Note: the PDK is modified. The flow below ran on IHP SG13G2 with a modified .lib file, in which the cells' delays, pin capacitances and power were randomly rescaled. The results are therefore not those of the original IHP SG13G2. The other PDK files (.lef, .gds, wire RC) are unchanged.

===== config.mk =====
export PLATFORM = ihp-sg13g2
export DESIGN_NAME = uart_rx_fifo
export DESIGN_NICKNAME = d
export VERILOG_FILES = /design/src/rtl/uart_pkg.sv /design/src/rtl/fifo_ptr.sv /design/src/rtl/uart_rx_fifo.sv
export SDC_FILE = /design/constraint.sdc
export NUM_CORES = 1
export LEC_CHECK = 0
export ABC_AREA = 1
export BUFFER_PORTS_ARGS = -buffer_cell sg13g2_buf_2
export CORE_ASPECT_RATIO = 1.2
export CORE_MARGIN = 17
export CORE_UTILIZATION = 55
export CTS_CLUSTER_DIAMETER = 80
export CTS_CLUSTER_SIZE = 8
export DETAILED_ROUTE_END_ITERATION = 10
export HOLD_SLACK_MARGIN = 0.1
export LIB_FILES = /design/modified/sg13g2_stdcell_typ_1p20V_25C.lib
export PLACE_DENSITY = 0.74
export SLEW_MARGIN = 40
export SYNTH_ARGS = -nofsm -noshare
export SYNTH_HDL_FRONTEND = slang
export SYNTH_SLANG_ARGS = --single-unit

===== constraint.sdc =====
create_clock -name clk -period 1.4 [get_ports clk]
set_input_delay 0.28 -clock clk [delete_from_list [all_inputs] [get_ports clk]]
set_output_delay 0.28 -clock clk [all_outputs]
set_load 0.01 [all_outputs]

===== src/rtl/uart_pkg.sv =====
`default_nettype none
// ============================================================================
// Package  : uart_pkg
// Brief    : Widths shared by the UART receiver, transmitter and byte FIFOs.
// Revision : 1.0 - initial release
// ============================================================================
package uart_pkg;

  localparam int BYTE_W             = 8;
  localparam int DEFAULT_DEPTH_LOG2 = 4;

endpackage : uart_pkg
`default_nettype wire


===== src/rtl/fifo_ptr.sv =====
`default_nettype none
// ============================================================================
// Module   : fifo_ptr
// Brief    : Read/write pointer and occupancy unit for a circular FIFO.
// Revision : 1.0 - initial release
// ============================================================================
module fifo_ptr
  import uart_pkg::*;
#(
  parameter int AW = DEFAULT_DEPTH_LOG2
) (
  input  logic        clk,
  input  logic        reset,
  input  logic        push,
  input  logic        pop,
  output logic [AW:0] wr_ptr,
  output logic [AW:0] rd_ptr,
  output logic        full,
  output logic        empty,
  output logic [AW:0] count,
  output logic        push_ok,
  output logic        pop_ok
);

  localparam logic [AW:0] c_ptr_one = 1;

  logic [AW:0] r_wr_ptr;
  logic [AW:0] r_rd_ptr;

  // The extra pointer MSB separates a full ring from an empty one.
  assign empty   = (r_wr_ptr == r_rd_ptr);
  assign full    = (r_wr_ptr[AW] != r_rd_ptr[AW]) &&
                   (r_wr_ptr[AW-1:0] == r_rd_ptr[AW-1:0]);
  assign count   = r_wr_ptr - r_rd_ptr;

  // A pop on a full ring frees the slot that the same-cycle push reuses.
  assign pop_ok  = pop && !empty;
  assign push_ok = push && (!full || pop);

  assign wr_ptr  = r_wr_ptr;
  assign rd_ptr  = r_rd_ptr;

  always_ff @(posedge clk) begin
    if (!reset) begin
      r_wr_ptr <= '0;
      r_rd_ptr <= '0;
    end else begin
      if (push_ok) r_wr_ptr <= r_wr_ptr + c_ptr_one;
      if (pop_ok)  r_rd_ptr <= r_rd_ptr + c_ptr_one;
    end
  end

endmodule : fifo_ptr
`default_nettype wire


===== src/rtl/uart_rx_fifo.sv =====
`default_nettype none
// ============================================================================
// Module   : uart_rx_fifo
// Brief    : Receive byte FIFO with interrupt request and sticky drop tracking.
// Revision : 1.0 - initial release
// ============================================================================
module uart_rx_fifo
  import uart_pkg::*;
#(
  parameter int DEPTH_LOG2 = DEFAULT_DEPTH_LOG2
) (
  input  logic                  clk,
  input  logic                  reset,
  input  logic                  uart_update,
  input  logic [BYTE_W-1:0]     in_data,
  input  logic                  ack,
  output logic                  irr,
  output logic [BYTE_W-1:0]     r_data,
  output logic [DEPTH_LOG2:0]   count,
  output logic                  overflow,
  output logic [7:0]            drop_cnt,
  input  logic                  clr_ovf
);

  localparam int          c_depth    = 2 ** DEPTH_LOG2;
  localparam logic [7:0]  c_drop_max = 8'hFF;
  localparam logic [7:0]  c_drop_one = 8'h01;

  logic [BYTE_W-1:0]   r_mem [c_depth];
  logic                r_overflow;
  logic [7:0]          r_drop_cnt;

  logic [DEPTH_LOG2:0] w_wr_ptr;
  logic [DEPTH_LOG2:0] w_rd_ptr;
  logic                w_full;
  logic                w_empty;
  logic                w_push_ok;
  logic                w_pop_ok;
  logic                w_drop;
  logic                w_unused_ptr_msbs;

  fifo_ptr #(
    .AW      (DEPTH_LOG2)
  ) u_fifo_ptr (
    .clk     (clk),
    .reset   (reset),
    .push    (uart_update),
    .pop     (ack),
    .wr_ptr  (w_wr_ptr),
    .rd_ptr  (w_rd_ptr),
    .full    (w_full),
    .empty   (w_empty),
    .count   (count),
    .push_ok (w_push_ok),
    .pop_ok  (w_pop_ok)
  );

  assign w_unused_ptr_msbs = ^{w_wr_ptr[DEPTH_LOG2], w_rd_ptr[DEPTH_LOG2], w_pop_ok};

  // A byte is lost only when the ring is full and no same-cycle pop makes room.
  assign w_drop = uart_update && w_full && !ack;

  always_ff @(posedge clk) begin
    if (reset && w_push_ok) begin
      r_mem[w_wr_ptr[DEPTH_LOG2-1:0]] <= in_data;
    end
  end

  // A drop in the same cycle as clr_ovf restarts the tally at one.
  always_ff @(posedge clk) begin
    if (!reset) begin
      r_overflow <= 1'b0;
      r_drop_cnt <= '0;
    end else if (w_drop) begin
      r_overflow <= 1'b1;
      if (clr_ovf)
        r_drop_cnt <= c_drop_one;
      else if (r_drop_cnt != c_drop_max)
        r_drop_cnt <= r_drop_cnt + c_drop_one;
    end else if (clr_ovf) begin
      r_overflow <= 1'b0;
      r_drop_cnt <= '0;
    end
  end

  assign irr      = !w_empty;
  assign r_data   = w_empty ? '0 : r_mem[w_rd_ptr[DEPTH_LOG2-1:0]];
  assign overflow = r_overflow;
  assign drop_cnt = r_drop_cnt;

endmodule : uart_rx_fifo
`default_nettype wire

===== ihp-sg13g2_excerpts/config.mk =====
# From ihp-sg13g2/config.mk (excerpt)
# The design's config.mk overrides what is set with ?=.
export DONT_USE_CELLS += \
sg13g2_lgcp_1 \
sg13g2_sighold \
sg13g2_slgcp_1 \
sg13g2_dfrbp_2
export IO_PLACER_V ?= Metal2
export IO_PLACER_H ?= Metal3
export CORE_MARGIN ?= 17.5
export PLACE_DENSITY ?= 0.65
export MIN_ROUTING_LAYER    ?= Metal2
export MAX_ROUTING_LAYER    ?= Metal5

===== ihp-sg13g2_excerpts/tech.lef =====
# From ihp-sg13g2/lef/sg13g2_tech.lef (excerpt)
LAYER Metal1
  TYPE ROUTING ;
  DIRECTION HORIZONTAL ;
  PITCH 0.42 ;
  WIDTH 0.16 ;
END Metal1
LAYER Metal2
  TYPE ROUTING ;
  DIRECTION VERTICAL ;
  PITCH 0.48 ;
  WIDTH 0.20 ;
END Metal2
LAYER Metal3
  TYPE ROUTING ;
  DIRECTION HORIZONTAL ;
  PITCH 0.42 ;
  WIDTH 0.20 ;
END Metal3
LAYER Metal4
  TYPE ROUTING ;
  DIRECTION VERTICAL ;
  PITCH 0.48 ;
  WIDTH 0.20 ;
END Metal4
LAYER Metal5
  TYPE ROUTING ;
  DIRECTION HORIZONTAL ;
  PITCH 0.42 ;
  WIDTH 0.20 ;
END Metal5
# From ihp-sg13g2/lef/sg13g2_stdcell.lef (excerpt)
SITE CoreSite
  CLASS CORE ;
  SIZE 0.48 BY 3.78 ;
END CoreSite

===== ihp-sg13g2_excerpts/setRC.tcl =====
# From ihp-sg13g2/setRC.tcl (excerpt)
# Resistance in kohm and capacitance in pF, per um of wire. Final timing uses extracted values instead.
set_layer_rc -layer Metal2 -resistance 2.53519E-03 -capacitance 1.69121E-04
set_layer_rc -layer Metal3 -resistance 1.54329E-03 -capacitance 1.82832E-04
set_layer_rc -layer Metal4 -resistance 6.31424E-04 -capacitance 1.66454E-04
set_layer_rc -layer Metal5 -resistance 6.84051E-04 -capacitance 8.57431E-05
set_wire_rc -signal -resistance 2.07259E-03 -capacitance 1.73072E-04
set_wire_rc -clock -resistance 2.48603E-03 -capacitance 1.44812E-04

===== ihp-sg13g2_excerpts/modified/cells.lib =====
/* modified .lib (not the original values) */
/* Excerpt of the modified library that the flow read. Cells: for some kinds of gate, the type with
   the most total area after synthesis of the first run. Some cells of the worst setup path after
   synthesis of the first run are included. Delay tables are given for some arcs of that path, cut
   to the rows and columns near its slews and loads. Further tables are examples, with their first
   few index points only. Everything else is left out. */
/* /design/modified/sg13g2_stdcell_typ_1p20V_25C.lib (modified) */
library (sg13g2_stdcell_typ_1p20V_25C) {
  delay_model : table_lookup;
  capacitive_load_unit (1,pf);
  leakage_power_unit : "1pW";
  time_unit : "1ns";
  voltage_unit : "1V";
  nom_voltage : 1.2;
  power_lut_template (POWER_7x7ds1) {
    variable_1 : input_transition_time;
    variable_2 : total_output_net_capacitance;
  }
  lu_table_template (TIMING_DELAY_7x7ds1) {
    variable_1 : input_net_transition;
    variable_2 : total_output_net_capacitance;
  }
  power_lut_template (passive_POWER_7x1ds1) {
    variable_1 : input_transition_time;
  }
  cell (sg13g2_a21oi_1) {
    area : 9.072;
    cell_leakage_power : 140.807;
    pin (Y) {
      direction : "output";
      function : "!((A1*A2)+B1)";
      max_capacitance : 0.3;
      timing () {
        related_pin : "A1";
        timing_sense : negative_unate;
        timing_type : combinational;
        cell_rise (TIMING_DELAY_7x7ds1) {
          index_1 ("0.0186, 0.0966, 0.174");
          index_2 ("0.001, 0.0234");
          values ( \
            "0.0614524, 0.234101", \
            "0.0951686, 0.276622", \
            "0.113625, 0.312372" \
          );
        }
      }
    }
    pin (A1) {
      direction : "input";
      capacitance : 0.00286322;
      rise_capacitance : 0.00283662;
      fall_capacitance : 0.00288982;
    }
    pin (A2) {
      direction : "input";
      capacitance : 0.00289702;
      rise_capacitance : 0.00294103;
      fall_capacitance : 0.002853;
    }
    pin (B1) {
      direction : "input";
      capacitance : 0.00273438;
      rise_capacitance : 0.00280136;
      fall_capacitance : 0.0026674;
    }
  }
  cell (sg13g2_buf_1) {
    area : 7.2576;
    cell_leakage_power : 122.452;
    pin (X) {
      direction : "output";
      function : "A";
      max_capacitance : 0.3;
      timing () {
        related_pin : "A";
        timing_sense : positive_unate;
        timing_type : combinational;
        cell_rise (TIMING_DELAY_7x7ds1) {
          index_1 ("0.0186, 0.0966, 0.174");
          index_2 ("0.001, 0.0234, 0.039");
          values ( \
            "0.0412517, 0.0957114, 0.13188", \
            "0.0688687, 0.123859, 0.160086", \
            "0.086144, 0.141747, 0.177905" \
          );
        }
      }
    }
    pin (A) {
      direction : "input";
      capacitance : 0.00194652;
      rise_capacitance : 0.00197175;
      fall_capacitance : 0.00192128;
    }
  }
  cell (sg13g2_dfrbpq_1) {
    area : 48.9888;
    cell_leakage_power : 372.677;
    pin (Q) {
      direction : "output";
      function : "IQ";
      max_capacitance : 0.3;
      timing () {
        related_pin : "CLK";
        timing_sense : non_unate;
        timing_type : rising_edge;
        cell_rise (TIMING_DELAY_7x7ds1) {
          index_1 ("0.0186, 0.0966");
          index_2 ("0.001, 0.0234");
          values ( \
            "0.17038, 0.241496", \
            "0.211332, 0.283075" \
          );
        }
      }
    }
    pin (CLK) {
      direction : "input";
      capacitance : 0.00254811;
      rise_capacitance : 0.0027318;
      fall_capacitance : 0.00233379;
      internal_power () {
        rise_power (passive_POWER_7x1ds1) {
          index_1 ("0.0186, 0.0966");
          values ( \
            "0.0101631, 0.00980766" \
          );
        }
      }
    }
    pin (D) {
      direction : "input";
      capacitance : 0.00130605;
      rise_capacitance : 0.00129677;
      fall_capacitance : 0.00131534;
    }
    pin (RESET_B) {
      direction : "input";
      capacitance : 0.00467973;
      rise_capacitance : 0.00468886;
      fall_capacitance : 0.00467211;
    }
    ff (IQ,IQN) {
      clear : "RESET_B'";
      clocked_on : "CLK";
      next_state : "D";
    }
  }
  cell (sg13g2_inv_1) {
    area : 5.4432;
    cell_leakage_power : 71.8236;
    pin (Y) {
      direction : "output";
      function : "!(A)";
      max_capacitance : 0.3;
      timing () {
        related_pin : "A";
        timing_sense : negative_unate;
        timing_type : combinational;
        cell_rise (TIMING_DELAY_7x7ds1) {
          index_1 ("0.0186, 0.0966, 0.174");
          index_2 ("0.001, 0.0234");
          values ( \
            "0.027968, 0.11546", \
            "0.0541734, 0.173235", \
            "0.0672646, 0.219001" \
          );
        }
      }
    }
    pin (A) {
      direction : "input";
      capacitance : 0.00243733;
      rise_capacitance : 0.00248132;
      fall_capacitance : 0.00239335;
    }
  }
  cell (sg13g2_nand2_1) {
    area : 7.2576;
    cell_leakage_power : 69.0588;
    pin (Y) {
      direction : "output";
      function : "!(A*B)";
      max_capacitance : 0.3;
      timing () {
        related_pin : "A";
        timing_sense : negative_unate;
        timing_type : combinational;
        cell_fall (TIMING_DELAY_7x7ds1) {
          index_1 ("0.0966, 0.174");
          index_2 ("0.001, 0.0234, 0.039");
          values ( \
            "0.0518726, 0.162287, 0.225573", \
            "0.0644572, 0.197174, 0.264786" \
          );
        }
      }
      internal_power () {
        related_pin : "B";
        rise_power (POWER_7x7ds1) {
          index_1 ("0.0186, 0.0966");
          index_2 ("0.001, 0.0234");
          values ( \
            "0.0013427, 0.00144426", \
            "0.0012377, 0.00135056" \
          );
        }
      }
    }
    pin (A) {
      direction : "input";
      capacitance : 0.00331882;
      rise_capacitance : 0.00336679;
      fall_capacitance : 0.00327085;
    }
    pin (B) {
      direction : "input";
      capacitance : 0.00342484;
      rise_capacitance : 0.00356043;
      fall_capacitance : 0.00328923;
    }
  }
  cell (sg13g2_nand3b_1) {
    area : 12.7008;
    pin (Y) {
      direction : "output";
      function : "!(!A_N*B*C)";
      max_capacitance : 0.3;
      timing () {
        related_pin : "C";
        timing_sense : negative_unate;
        timing_type : combinational;
        cell_fall (TIMING_DELAY_7x7ds1) {
          index_1 ("0.0186, 0.0966, 0.174");
          index_2 ("0.001, 0.0234, 0.039");
          values ( \
            "0.05903, 0.192385, 0.283735", \
            "0.0835173, 0.222412, 0.314253", \
            "0.0998914, 0.247967, 0.341004" \
          );
        }
      }
    }
    pin (A_N) {
      direction : "input";
      capacitance : 0.00255594;
      rise_capacitance : 0.0025904;
      fall_capacitance : 0.00252148;
    }
    pin (B) {
      direction : "input";
      capacitance : 0.00341905;
      rise_capacitance : 0.00354061;
      fall_capacitance : 0.00329749;
    }
    pin (C) {
      direction : "input";
      capacitance : 0.00343832;
      rise_capacitance : 0.00357782;
      fall_capacitance : 0.00329881;
    }
  }
  cell (sg13g2_nor2_1) {
    area : 7.2576;
    cell_leakage_power : 82.9235;
    pin (Y) {
      direction : "output";
      function : "!(A+B)";
      max_capacitance : 0.3;
      internal_power () {
        related_pin : "B";
        rise_power (POWER_7x7ds1) {
          index_1 ("0.0186, 0.0966");
          index_2 ("0.001, 0.0234, 0.039");
          values ( \
            "0.00169615, 0.0020134, 0.00201531", \
            "0.00163281, 0.00182107, 0.00184804" \
          );
        }
      }
    }
    pin (A) {
      direction : "input";
      capacitance : 0.00285824;
      rise_capacitance : 0.00283145;
      fall_capacitance : 0.00288503;
    }
    pin (B) {
      direction : "input";
      capacitance : 0.00274392;
      rise_capacitance : 0.0028132;
      fall_capacitance : 0.00267462;
    }
  }
  cell (sg13g2_nor2b_1) {
    area : 9.072;
    pin (Y) {
      direction : "output";
      function : "!(A+!B_N)";
      max_capacitance : 0.3;
      timing () {
        related_pin : "B_N";
        timing_sense : positive_unate;
        timing_type : combinational;
        cell_rise (TIMING_DELAY_7x7ds1) {
          index_1 ("0.0186, 0.0966");
          index_2 ("0.001, 0.0234");
          values ( \
            "0.0711717, 0.201167", \
            "0.104375, 0.234615" \
          );
        }
      }
    }
    pin (A) {
      direction : "input";
      capacitance : 0.00274807;
      rise_capacitance : 0.00281754;
      fall_capacitance : 0.00267861;
    }
    pin (B_N) {
      direction : "input";
      capacitance : 0.00212997;
      rise_capacitance : 0.00215836;
      fall_capacitance : 0.0021016;
    }
  }
  cell (sg13g2_o21ai_1) {
    area : 9.072;
    cell_leakage_power : 162.099;
    pin (Y) {
      direction : "output";
      function : "!((A1+A2)*B1)";
      max_capacitance : 0.3;
      timing () {
        related_pin : "A1";
        timing_sense : negative_unate;
        timing_type : combinational;
        cell_rise (TIMING_DELAY_7x7ds1) {
          index_1 ("0.0186, 0.0966");
          index_2 ("0.001, 0.0234, 0.039");
          values ( \
            "0.0688467, 0.230336, 0.340914", \
            "0.0982087, 0.263713, 0.374582" \
          );
        }
      }
    }
    pin (A1) {
      direction : "input";
      capacitance : 0.00296696;
      rise_capacitance : 0.00304848;
      fall_capacitance : 0.00288545;
    }
    pin (A2) {
      direction : "input";
      capacitance : 0.00293973;
      rise_capacitance : 0.00310424;
      fall_capacitance : 0.00277522;
    }
    pin (B1) {
      direction : "input";
      capacitance : 0.00282447;
      rise_capacitance : 0.00290367;
      fall_capacitance : 0.00274528;
    }
  }
  cell (sg13g2_tiehi) {
    area : 7.2576;
    cell_leakage_power : 76.6473;
    pin (L_HI) {
      direction : "output";
      function : "1";
    }
  }
  cell (sg13g2_xnor2_1) {
    area : 14.5152;
    cell_leakage_power : 138.285;
    pin (Y) {
      direction : "output";
      function : "!(A^B)";
      max_capacitance : 0.3;
      timing () {
        related_pin : "A";
        timing_sense : non_unate;
        timing_type : combinational;
        cell_rise (TIMING_DELAY_7x7ds1) {
          index_1 ("0.0186, 0.0966, 0.174");
          index_2 ("0.001, 0.0234");
          values ( \
            "0.0848579, 0.290807", \
            "0.127823, 0.340989", \
            "0.154514, 0.384333" \
          );
        }
      }
    }
    pin (A) {
      direction : "input";
      capacitance : 0.00511583;
      rise_capacitance : 0.00514603;
      fall_capacitance : 0.00508563;
    }
    pin (B) {
      direction : "input";
      capacitance : 0.00463036;
      rise_capacitance : 0.00464975;
      fall_capacitance : 0.00461098;
    }
  }
}

(results with the modified .lib)
Yosys cells after proc, flatten, opt, wreduce, memory -nomap -nowiden
Memories as Yosys holds them, arrays and structs flattened. A register that Yosys moved wholly into a read port is not among the register bits.
Index checks and enable logic that the tools add are counted.
- bits in registers: 19
- bits in writable memories: 128
- output and inout bits: 23
- logic and storage cells: 37
- memories: 1
- memories (memory ; depth ; width ; rd ports ; clocked after Yosys merged registers in ; write ports ; line ; RTL):
    r_mem ; 16 ; 8 ; 1 ; 1 ; 1 ; uart_rx_fifo.sv:29 ; logic [BYTE_W-1:0] r_mem [c_depth];
- add/subtract/negate cells: 4
- eq/ne operators: 4
- muxes and demuxes: 11
- reduce and logical (&&, ||, !) cells: 13
- operators by type and width (kind ; count):
    two-way mux 8 bit ; 5
    adder 5 x 1 -> 5 bit, second input constant ; 2
    adder 8 x 1 -> 8 bit, second input constant ; 1
    two-way mux 4 bit ; 2
    inequality test 8 bit, second input constant ; 1
    logical AND 1 bit ; 6
    equality test 5 bit ; 1
    subtractor 5 bit ; 1
    equality test 4 bit ; 1
    two-way mux 1 bit ; 4
    nonzero test 2 bit ; 2
    logical NOT 1 bit ; 3
    AND reduction 2 bit ; 1
    logical OR 1 bit ; 1
    inequality test 1 bit ; 1

Depth between registers and ports, before layout
Gate-level depths: netlist of the first run.
- depth in word-level cells: 8
- gate-level depth with buffers: 14

Hierarchy
From an unflattened synthesis of the first run, not the netlist that was laid out.
- cell total of the unflattened synthesis: 943
- area, all modules: 13903.7 um2
- modules (own cells, without submodules) (module ; instances ; cells an instance ; area each (um2) ; sequential area each (um2)):
    uart_rx_fifo ; 1 ; 818 ; 12513.9 ; 6711.5
    fifo_ptr ; 1 ; 125 ; 1389.8 ; 489.9

Least setup slack after synthesis of the first run
Ideal clock, no wire load.
- kind: register to output
- start point: reg with a tool-made name
- end point: out r_data[5]
- data arrival time: 0.881 ns
- data required time: 1.120 ns
- setup slack: 0.239 ns
- stages on the path, launching flop included: 9
- path buffers: 3
- cells stage by stage: dfrbpq_1 -> buf_1 -> buf_1 -> buf_1 -> nand2_1 -> nand3_1 -> nand3b_1 -> nand3_1 -> nor2b_1
- RTL lines (element ; line ; RTL):
    end: declaration ; uart_rx_fifo.sv:18 ; output logic [BYTE_W-1:0] r_data,

Cells and area after synthesis of the first run, for the excerpt's cell types
- cells by type (cell ; count ; area (um2)):
    dfrbpq_1 ; 151 ; 7397.3
    nor2_1 ; 269 ; 1952.3
    nand2_1 ; 154 ; 1117.7
    buf_1 ; 53 ; 384.7
    nand3b_1 ; 29 ; 368.3
    a21oi_1 ; 39 ; 353.8
    nor2b_1 ; 16 ; 145.2
    inv_1 ; 24 ; 130.6
    xnor2_1 ; 8 ; 116.1
    o21ai_1 ; 9 ; 81.6
    tiehi ; 1 ; 7.3
    types not in the excerpt (15) ; 322 ; 3300.4
    total ; 1075 ; 15355.3

Worst setup path after synthesis of the first run, arc by arc
Ideal clock, no wire load.
- kind: register to output
- clock arrival at the launching flip-flop: 0.0000 ns
- arcs (cell ; pins ; edges ; input slew (ns) ; output load (pF) ; cell delay (ns)):
    dfrbpq_1 ; CLK->Q ; rise->rise ; 0.0000 ; 0.0020 ; 0.1637
    buf_1 ; A->X ; rise->rise ; 0.0228 ; 0.0107 ; 0.0663
    buf_1 ; A->X ; rise->rise ; 0.0443 ; 0.0323 ; 0.1256
    buf_1 ; A->X ; rise->rise ; 0.1158 ; 0.0324 ; 0.1492
    nand2_1 ; A->Y ; rise->fall ; 0.1165 ; 0.0033 ; 0.0670
    nand3_1 ; C->Y ; fall->rise ; 0.0481 ; 0.0036 ; 0.0499
    nand3b_1 ; C->Y ; rise->fall ; 0.0450 ; 0.0033 ; 0.0810
    nand3_1 ; A->Y ; fall->rise ; 0.0735 ; 0.0022 ; 0.0454
    nor2b_1 ; B_N->Y ; rise->rise ; 0.0422 ; 0.0100 ; 0.1335
- data arrival time: 0.8814 ns
- data required time: 1.1200 ns
- setup slack: 0.2386 ns

(results with the modified .lib)
==> results of run 1 <==
[metrics by stage]
step	setup WS (ns)	cells	TNS (ns)	instance area, sq um	utilization
detailed placement	0.00927	1318	0	17000	0.629
floorplan	0.239	1225	0	16400	-
global route	-0.304	1445	-11.54	20800	0.770
finish	-0.194	1445	-2.58	20800	0.770
global placement	0.0319	1318	0	17000	0.629
CTS	-0.174	1386	-1.27	19000	0.703
[final timing paths]
path / endpoint / start
max: r_data[6] / flop
min: u_fifo_ptr.wr_ptr[0] / reset
max reg2reg: r_mem[11][2] / u_fifo_ptr.rd_ptr[1]
min reg2reg: r_mem[11][3] / r_mem[11][3]
[worst max-delay path, cell delays in order, from the launching register on]
cell,delay [ns]
dfrbpq_2,0.22
buf_8,0.08
buf_16,0.07
buf_1,0.07
a21oi_1,0.14
o21ai_1,0.09
nand3_1,0.06
nand3_1,0.10
a21oi_2,0.11
buf_2,0.09
[cells in the final DEF, fill, tap and decap left out, drive strengths merged]
cell,count
dfrbpq,151
nand2b,5
nand3b,29
nand3,60
xnor2,8
xor2,2
a21oi,39
inv,43
nand4,5
nor2b,23
o21ai,9
tiehi,151
nor3,147
nand2,167
buf,298
nor2,308
[area by class of cell]
cell class,instances,area share
Multi-Input combinational cell,802,0.367
Sequential cell,151,0.356
Timing Repair Buffer,249,0.136
Clock buffer,49,0.0723
Tie cell,151,0.0527
Inverter,34,0.0135
Clock inverter,9,0.00235
[logic make-up after synthesis]
| logic type | after synthesis | share of synthesized area |
|---|---|---|
| AND/OR/NAND/NOR | 744 | 0.405 |
| flip-flops | 151 | 0.482 |
| buffers and inverters | 121 | 0.0747 |
| AO/OA/AOI/OAI | 48 | 0.0284 |
| XOR/XNOR | 10 | 0.00945 |
| other | 1 | 0.000473 |
[layer usage]
metal | GRT usage | vias to the layer above
Metal5 | 0 | -
Metal1 | - | 4167
Metal3 | 0.160 | 390
Metal4 | 0.00341 | 10
Metal2 | 0.265 | 3726
[power by group]
group | internal [uW] | switching [uW]
clock | 2510 | 1450
sequential | 5800 | 181
combinational | 386 | 695
[sequential cells by signal, summed over array words and instances (netlist names), named ones only]
register and cells:
overflow 1, r_mem 128, u_fifo_ptr.wr_ptr 5, u_fifo_ptr.rd_ptr 5, drop_cnt 8
[repair_timing]
action / 4_1_cts / 5_1_grt
resized for setup: 78 / 245
setup endpoints to repair: 13 / 143
pin swaps: 21 / 45
setup buffers: 10 / 59
==> impl_metrics.json, run 1 <==
{
  "outcome": "finished, violations left",
  "failed_checks": "fanout limit, setup timing",
  "top_layer": "Metal5",
  "grt_use_total": 0.105,
  "relSlewSlack": 0.907,
  "cp-start-kind": "flop",
  "syn_area_sq_um": 15400,
  "coreArea_sq_um": 27000,
  "yosys_most_used_dff": "dfrbpq_1",
  "rows": 47,
  "grt_pass1_vias": 7548,
  "grt_first_pass_wirelength_um": 49400,
  "critical_path_class": "reg -> out",
  "synthDistinctLibCells": 26,
  "h-tree-depth": 5,
  "ys_seq_elements": 151,
  "max_freq_ghz": 0.627,
  "power_leakage_uw": 0.641,
  "min_period_over_period": 1.14,
  "areaGrowthSynthToFinish_pct": 35.5,
  "fin_skew_ns": 0.00619,
  "num_vias": 8293,
  "tightest_slew_ns": 0.234,
  "vias_per_cell": 5.74,
  "die_area_sq_um": 40500,
  "drv_slew": 0,
  "yosys-top-cells-count": "269 x nor2_1, 154 x nand2_1, 151 x dfrbpq_1, 146 x nor3_1, 60 x nand3_1",
  "ff_latch_area_sq_um": 7420,
  "drc": 0,
  "grt_antenna_before_repair": 0,
  "holdWs_ns": 0.238,
  "reg2reg_depth": 17,
  "num_antenna_cells": 0,
  "power_uw": 11000,
  "final.min_clock_period_ns": 1.59,
  "place_hpwl_um": 23500,
  "worstPathArrival_ns": 1.31,
  "whs_path_depth": 3,
  "cts_tree": "done",
  "rsz0062_at_grt": "true",
  "final_net_count": 1451,
  "irDropWorstVdd_v": 0.00885,
  "io_pins": 36,
  "synthTopCellsByArea": "dfrbpq_1 48%, nor2_1 13%, nor3_1 8.6%",
  "initial_core_util": 0.568,
  "clk_pin_slew_worst_paths_ns": 0.02,
  "route.metal3.wl_um": 14000,
  "syn-instance-count": 1075,
  "drv_fanout": 1,
  "drt-initial-drc-count": 573,
  "path_max_fanout": 7,
  "max_cap_viol_count": 0,
  "ys_warn_count": 1,
  "cts_made_buffers": 49,
  "wl_per_cell_um": 24.8,
  "setup_slack_ns": -0.194,
  "yosys.area.top_type": "dfrbpq_1",
  "r2r_slack_ns": -0.09,
  "drtAntennaViolNets": 0,
  "cts_hold_buf": 0,
  "clock_path_buffers": 3,
  "io_buffers": 35,
  "multi_input_area_sq_um": 7630,
  "clk_latency_ns": 0.28,
  "root_buffer": "buf_8",
  "end_kind": "output pin",
  "synth_top_area_frac": 0.482,
  "hp-class": "in -> reg",
  "gp_congestion": 0.479,
  "die_y_um": 217,
  "cts_sinks": 151,
  "wl_metal2_um": 19300,
  "grt_max_degree": 17,
  "route.metal4.wl_um": 2500,
  "routed_wl_um": 35900,
  "drive_above_1_share": 0.313,
  "syn_avg_cell_area_sq_um": 14.3,
  "hold_viol": 0,
  "ys_seq_area_frac": 0.482,
  "p_per_area_nw_per_um2": 530,
  "fillers": 1093,
  "tap_cells": 0,
  "die_w_um": 187,
  "finalSetupViolCount": 46,
  "yosysMostFrequentCell": "nor2_1",
  "cp.required_ns": 1.12,
  "grt_overflow": 0,
  "drtPass1Iterations": 5
}
Power figures use the tool's default switching activity.
==> run 2, diff against run 1 <==
--- a/config.mk
+++ b/config.mk
@@ -15,7 +15,7 @@
 export DETAILED_ROUTE_END_ITERATION = 10
 export HOLD_SLACK_MARGIN = 0.1
 export LIB_FILES = /design/modified/sg13g2_stdcell_typ_1p20V_25C.lib
-export PLACE_DENSITY = 0.74
+export PLACE_DENSITY = 0.77
 export SLEW_MARGIN = 40
 export SYNTH_ARGS = -nofsm -noshare
 export SYNTH_HDL_FRONTEND = slang
==> constraint.sdc (replaced) <==
create_clock -name clk -period 1.28 [get_ports clk]
set_input_delay 0.256 -clock clk [delete_from_list [all_inputs] [get_ports clk]]
set_output_delay 0.256 -clock clk [all_outputs]
set_load 0.01 [all_outputs]
(results with the modified .lib)
==> run 2 against run 1 <==
Compared with the run above:
- the run still ends with fanout limit, setup timing unresolved
- critical path depth did not move
- sequential power up 9.7%
- worst hold slack got worse by 0.074 ns
- clock-buffer cell count unchanged
- global-route usage grew 0.58 points
- setup slack worse by 0.12 ns
- critical path type unchanged
- critical endpoint is now r_data[0]
- largest cell class unchanged
- largest power group unchanged
==> impl_metrics.json, run 2 (same netlist as run 1, synthesis figures left out) <==
{
  "outcome": "finished, violations left",
  "failed_checks": "fanout limit, setup timing",
  "drive_above_1_share": 0.395,
  "route.metal4.wl_um": 3540,
  "cp_num_cells": 9,
  "final_net_count": 1483,
  "grt_antenna_before_repair": 0,
  "largest_register_ff_count": 128,
  "final_common_cell": "nor2_2",
  "max_freq_ghz": 0.628,
  "cp-start-kind": "flop",
  "relSlewSlack": 0.890,
  "r2r-start": "u_fifo_ptr.wr_ptr[2]",
  "coreArea_sq_um": 27000,
  "whs_path_depth": 3,
  "place_ws_ns": -0.0485,
  "cts_tree": "done",
  "io_buffers": 35,
  "setup_slack_ns": -0.312,
  "die_area_sq_um": 40500,
  "place_hpwl_um": 24000,
  "holdWs_ns": 0.164,
  "drc": 0,
  "die_w_um": 187,
  "die_y_um": 217,
  "stdcell_area_sq_um": 21800,
  "rr_endpoint": "r_mem[15][3]",
  "grt_use_total": 0.111,
  "root_buffer": "buf_8",
  "cp.required_ns": 1.02,
  "grt_max_degree": 17,
  "path_max_fanout": 4,
  "grt_pass1_vias": 8029,
  "end_kind": "output pin",
  "fillers": 940,
  "areaGrowthSynthToFinish_pct": 41.8,
  "min_period_over_period": 1.24,
  "max_stage_delay_ns": 0.23,
  "crit_buf_inv": 4,
  "p_per_area_nw_per_um2": 556,
  "reg2reg_depth": 15,
  "rows": 47,
  "cts_sinks": 151,
  "rsz0062_at_grt": "true",
  "num_antenna_cells": 0,
  "routed_wl_um": 38400,
  "r2r_slack_ns": -0.08,
  "hold-path-endpoint": "overflow",
  "drv_fanout": 1,
  "fin_skew_ns": 0.00724,
  "drt-initial-drc-count": 580,
  "final.min_clock_period_ns": 1.59,
  "power_uw": 12100,
  "cp_slowest_cell": "dfrbpq_2",
  "grt_overflow": 0,
  "vias_per_cell": 5.87,
  "drv_slew": 0,
  "final_util": 0.805,
  "wl_per_cell_um": 26.0,
  "path_delay_family": "simple AND/OR/NAND/NOR gates",
  "crit_top_cell": "nand3_1",
  "tightest_slew_ns": 0.276,
  "num_vias": 8666,
  "final_cell_mix": "216 x nor2_2, 151 x tiehi, 142 x dfrbpq_1, 132 x nand2_1, 123 x buf_1",
  "critical_path_class": "reg -> out",
  "cts_made_buffers": 49,
  "clock_path_buffers": 3,
  "drtPass1Iterations": 5,
  "route.metal3.wl_um": 14500,
  "irDropWorstVdd_v": 0.00486,
  "wl_metal2_um": 20300,
  "gp_congestion": 0.496,
  "clk_pin_slew_worst_paths_ns": 0.02,
  "crit_chain": "inv_2 > buf_8 > buf_1 > nand3_1 > nand3b_1 > nand3_1 > nand2_2 > nor2b_2 > buf_2",
  "clk_latency_ns": 0.28,
  "ff_latch_area_sq_um": 7410,
  "hp-class": "in -> reg",
  "worstPathArrival_ns": 1.34,
  "grt_first_pass_wirelength_um": 52100,
  "finalSetupViolCount": 101,
  "hp-start": "reset",
  "drtAntennaViolNets": 0,
  "placedInstanceArea_sq_um": 17500,
  "io_pins": 36,
  "max_cap_viol_count": 0,
  "tap_cells": 0,
  "multi_input_area_sq_um": 8180,
  "power_leakage_uw": 0.602,
  "h-tree-depth": 5,
  "hold_viol": 0,
  "initial_core_util": 0.568
}
==> run 2: worst register-to-register path, delay by kind of cell (launching register included) <==
family                 cells  stage delay [ns]
buffers and inverters      7             0.55
AND/OR/NAND/NOR            8             0.44
flip-flops                 1             0.24
==> run 2: worst max path at each step <==
stage / from / endpoint / slack [ns]
floorplan: u_fifo_ptr.wr_ptr[0] / r_mem[8][0] / 0.13
global placement: flop / r_data[0] / -0.01
detailed placement: flop / r_data[2] / -0.05
CTS: flop / r_data[3] / -0.26
global route: flop / r_data[4] / -0.41
finish: flop / r_data[0] / -0.31
==> run 2: cell type report <==
cell class,count,share of cell area
clock buffers,49,0.0691
clock inverters,9,0.00225
inverters,34,0.0125
multi-input cells,802,0.376
flip-flops and latches,151,0.341
tie cells,151,0.0503
repair buffers,281,0.150
==> run 2: report_power, final <==
part	switching (uW)	internal [uW]	total [uW]
registers	215	6350	6560
logic	782	458	1240
clock network	1550	2750	4300
==> run 2: per-layer routing <==
| layer | vias to the layer above | global-route usage | part of all wire |
|---|---|---|---|
| Metal3 | 475 | 0.165 | 0.38 |
| Metal5 | - | 0 | 0.0013 |
| Metal4 | 5 | 0.00735 | 0.092 |
| Metal1 | 4248 | - | - |
| Metal2 | 3938 | 0.282 | 0.53 |
==> run 2: metrics by stage <==
stage	std cells	setup TNS, ns
floorplan	1225	0
global route	1477	-16.16
detailed placement	1383	-0.496
global placement	1383	-0.0208
CTS	1458	-2.58
finish	1477	-5.58
==> run 2: timing repair <==
action                                  4_1_cts  5_1_grt
hold buffers                                  0        0
gates resized for setup                     119      343
endpoints found under the setup margin       84      155
setup buffers                                17       28
pin swaps                                    15       68
==> run 3, diff against run 2 <==
--- a/config.mk
+++ b/config.mk
@@ -10,12 +10,11 @@
 export CORE_ASPECT_RATIO = 1.2
 export CORE_MARGIN = 17
 export CORE_UTILIZATION = 55
-export CTS_CLUSTER_DIAMETER = 80
 export CTS_CLUSTER_SIZE = 8
 export DETAILED_ROUTE_END_ITERATION = 10
 export HOLD_SLACK_MARGIN = 0.1
 export LIB_FILES = /design/modified/sg13g2_stdcell_typ_1p20V_25C.lib
-export PLACE_DENSITY = 0.77
+export PLACE_DENSITY = 0.74
 export SLEW_MARGIN = 40
 export SYNTH_ARGS = -nofsm -noshare
 export SYNTH_HDL_FRONTEND = slang
==> constraint.sdc (replaced) <==
create_clock -name clk -period 2 [get_ports clk]
set_input_delay 0.4 -clock clk [delete_from_list [all_inputs] [get_ports clk]]
set_output_delay 0.4 -clock clk [all_outputs]
set_load 0.01 [all_outputs]
(results with the modified .lib)
==> run 3 against run 2 <==
Compared with the run above:
- the run ends with fanout limit unresolved
- utilization decreased by 13 points
- final cell count decreased by 9.5%
- first-iteration DRC count decreased by 38%
- worst hold slack improved by 0.14 ns
- non-clock buffer count decreased by 140
- register-to-register slack improved by 0.39 ns
- largest cell class is now sequential cells
- largest power group unchanged
==> impl_metrics.json, run 3 (same netlist as run 1, synthesis figures left out) <==
{
  "p_switching_uw": 1480,
  "rsz0062_at_grt": "false",
  "gp_congestion": 0.493,
  "clk_pin_slew_worst_paths_ns": 0.02,
  "hp-start": "reset",
  "crit_chain": "buf_1 > buf_2 > nand2_1 > nand2_1 > a21oi_1 > nand3b_1 > nand3_1 > nor2b_1 > buf_2",
  "io_pins": 36,
  "cp_num_cells": 9,
  "grt_pass1_vias": 7447,
  "initial_core_util": 0.568,
  "cts_hold_buf": 0,
  "reg2reg_depth": 11,
  "final_net_count": 1343,
  "clk_latency_ns": 0.28,
  "drtPass1Iterations": 5,
  "setup_slack_ns": 0.168,
  "num_antenna_cells": 0,
  "hold_viol": 0,
  "place_ws_ns": 0.253,
  "p_per_area_nw_per_um2": 411,
  "cts-resized-gates": 0,
  "power_frac_clock": 0.364,
  "max_stage_delay_ns": 0.24,
  "grt_overflow": 0,
  "drt-initial-drc-count": 360,
  "path_max_fanout": 8,
  "place_hpwl_um": 23300,
  "areaGrowthSynthToFinish_pct": 18.7,
  "max_freq_ghz": 0.546,
  "grt_max_degree": 17,
  "switching_share": 0.197,
  "die_w_um": 187,
  "power_leakage_uw": 0.748,
  "grt_use_total": 0.102,
  "drive_above_1_share": 0.127,
  "cts_sinks": 151,
  "final.min_clock_period_ns": 1.83,
  "cp_slowest_cell": "dfrbpq_1",
  "drc": 0,
  "worstPathArrival_ns": 1.43,
  "whs_path_depth": 3,
  "critical_path_class": "reg -> out",
  "crit_buf_inv": 3,
  "die_y_um": 217,
  "p_int_uw": 6010,
  "max_cap_viol_count": 0,
  "min_period_over_period": 0.916,
  "die_area_sq_um": 40500,
  "cts_tree": "done",
  "irDropWorstVdd_v": 0.0138,
  "comb_power_share": 0.078,
  "routed_wl_um": 30200,
  "p_seq_frac": 0.558,
  "failed_checks": "fanout limit",
  "relSlewSlack": 0.849,
  "drv_fanout": 1,
  "num_vias": 7534,
  "drtAntennaViolNets": 0,
  "coreArea_sq_um": 27000,
  "root_buffer": "buf_8",
  "grt_first_pass_wirelength_um": 48200,
  "drv_slew": 0,
  "fin_skew_ns": 0.00507,
  "tightest_slew_ns": 0.379,
  "cp-start-kind": "flop",
  "cp.required_ns": 1.60,
  "h-tree-depth": 5,
  "grt_antenna_before_repair": 0,
  "setup_tns_ns": 0,
  "vias_per_cell": 5.64,
  "rows": 47,
  "final_cell_mix": "269 x nor2_1, 153 x nand2_1, 151 x tiehi, 148 x dfrbpq_1, 146 x nor3_1",
  "io_buffers": 35,
  "r2r-start": "u_fifo_ptr.wr_ptr[1]",
  "finalSetupViolCount": 0,
  "largest_register_ff_count": 128,
  "wl_per_cell_um": 22.6,
  "clock_path_buffers": 3,
  "path_delay_family": "simple AND/OR/NAND/NOR gates",
  "outcome": "finished, violations left",
  "cts_made_buffers": 49,
  "hp-class": "in -> reg",
  "holdWs_ns": 0.306,
  "cts_setup_buffers": 0,
  "final_common_cell": "nor2_1",
  "tap_cells": 0,
  "end_kind": "output pin"
}
-- run 3: changes by cell type in the layout (fill, tap and decap cells not counted), sizes merged --
cell	delta
buf	-140
-- run 3: per-layer routing --
layer   global-route usage  vias to the layer above  routed length (um)
Metal4            0.000958                        0                1180
Metal1                   -                     3962                   -
Metal2               0.256                     3382               16000
Metal5                   0                        -                   0
Metal3               0.159                      190               13000
-- run 3: cell type report --
class / count / area, sq um
Fill cell: 1438 / 8800
Clock inverter: 9 / 49.0
Clock buffer: 49 / 1500
Inverter: 34 / 269
Tie cell: 151 / 1100
Sequential cell: 151 / 7400
Multi-Input combinational cell: 802 / 6810
Timing Repair Buffer: 141 / 1100
-- run 3: worst register-to-register path, stage by stage (launching register included) --
cell and delay (ns):
dfrbpq_1 0.32, inv_8 0.07, nand2_1 0.05, nand2_2 0.08
nor2_2 0.06, nand3_1 0.22, nand4_1 0.19, buf_1 0.15
buf_1 0.16, nor2_2 0.13, nor2_1 0.09, nor2_1 0.04
-- run 3: path summary, 6_finish.rpt --
path             endpoint  slack (ns)
min           drop_cnt[7]        0.31
max reg2reg  r_mem[11][4]        0.31
max             r_data[0]        0.17
min reg2reg  r_mem[12][4]        0.32
-- run 3: power by group through the flow --
stage / logic (uW) / registers (uW) / clock network, uW
floorplan: 425 / 4140 / 0
global placement: 565 / 4200 / 0
detailed placement: 577 / 4200 / 0
CTS: 581 / 4180 / 2750
global route: 668 / 4200 / 2900
finish: 586 / 4180 / 2720
-- run 3: per-stage QoR --
| step | cells | total power (uW) | utilization | instance area (sq um) |
|---|---|---|---|---|
| final | 1337 | 7490 | 0.674 | 18200 |
| after floorplan | 1225 | 4570 | - | 16400 |
| after detailed placement | 1279 | 4780 | 0.616 | 16700 |
| after global routing | 1337 | 7770 | 0.674 | 18200 |
| after CTS | 1337 | 7510 | 0.674 | 18200 |
| after global placement | 1279 | 4770 | 0.616 | 16700 |
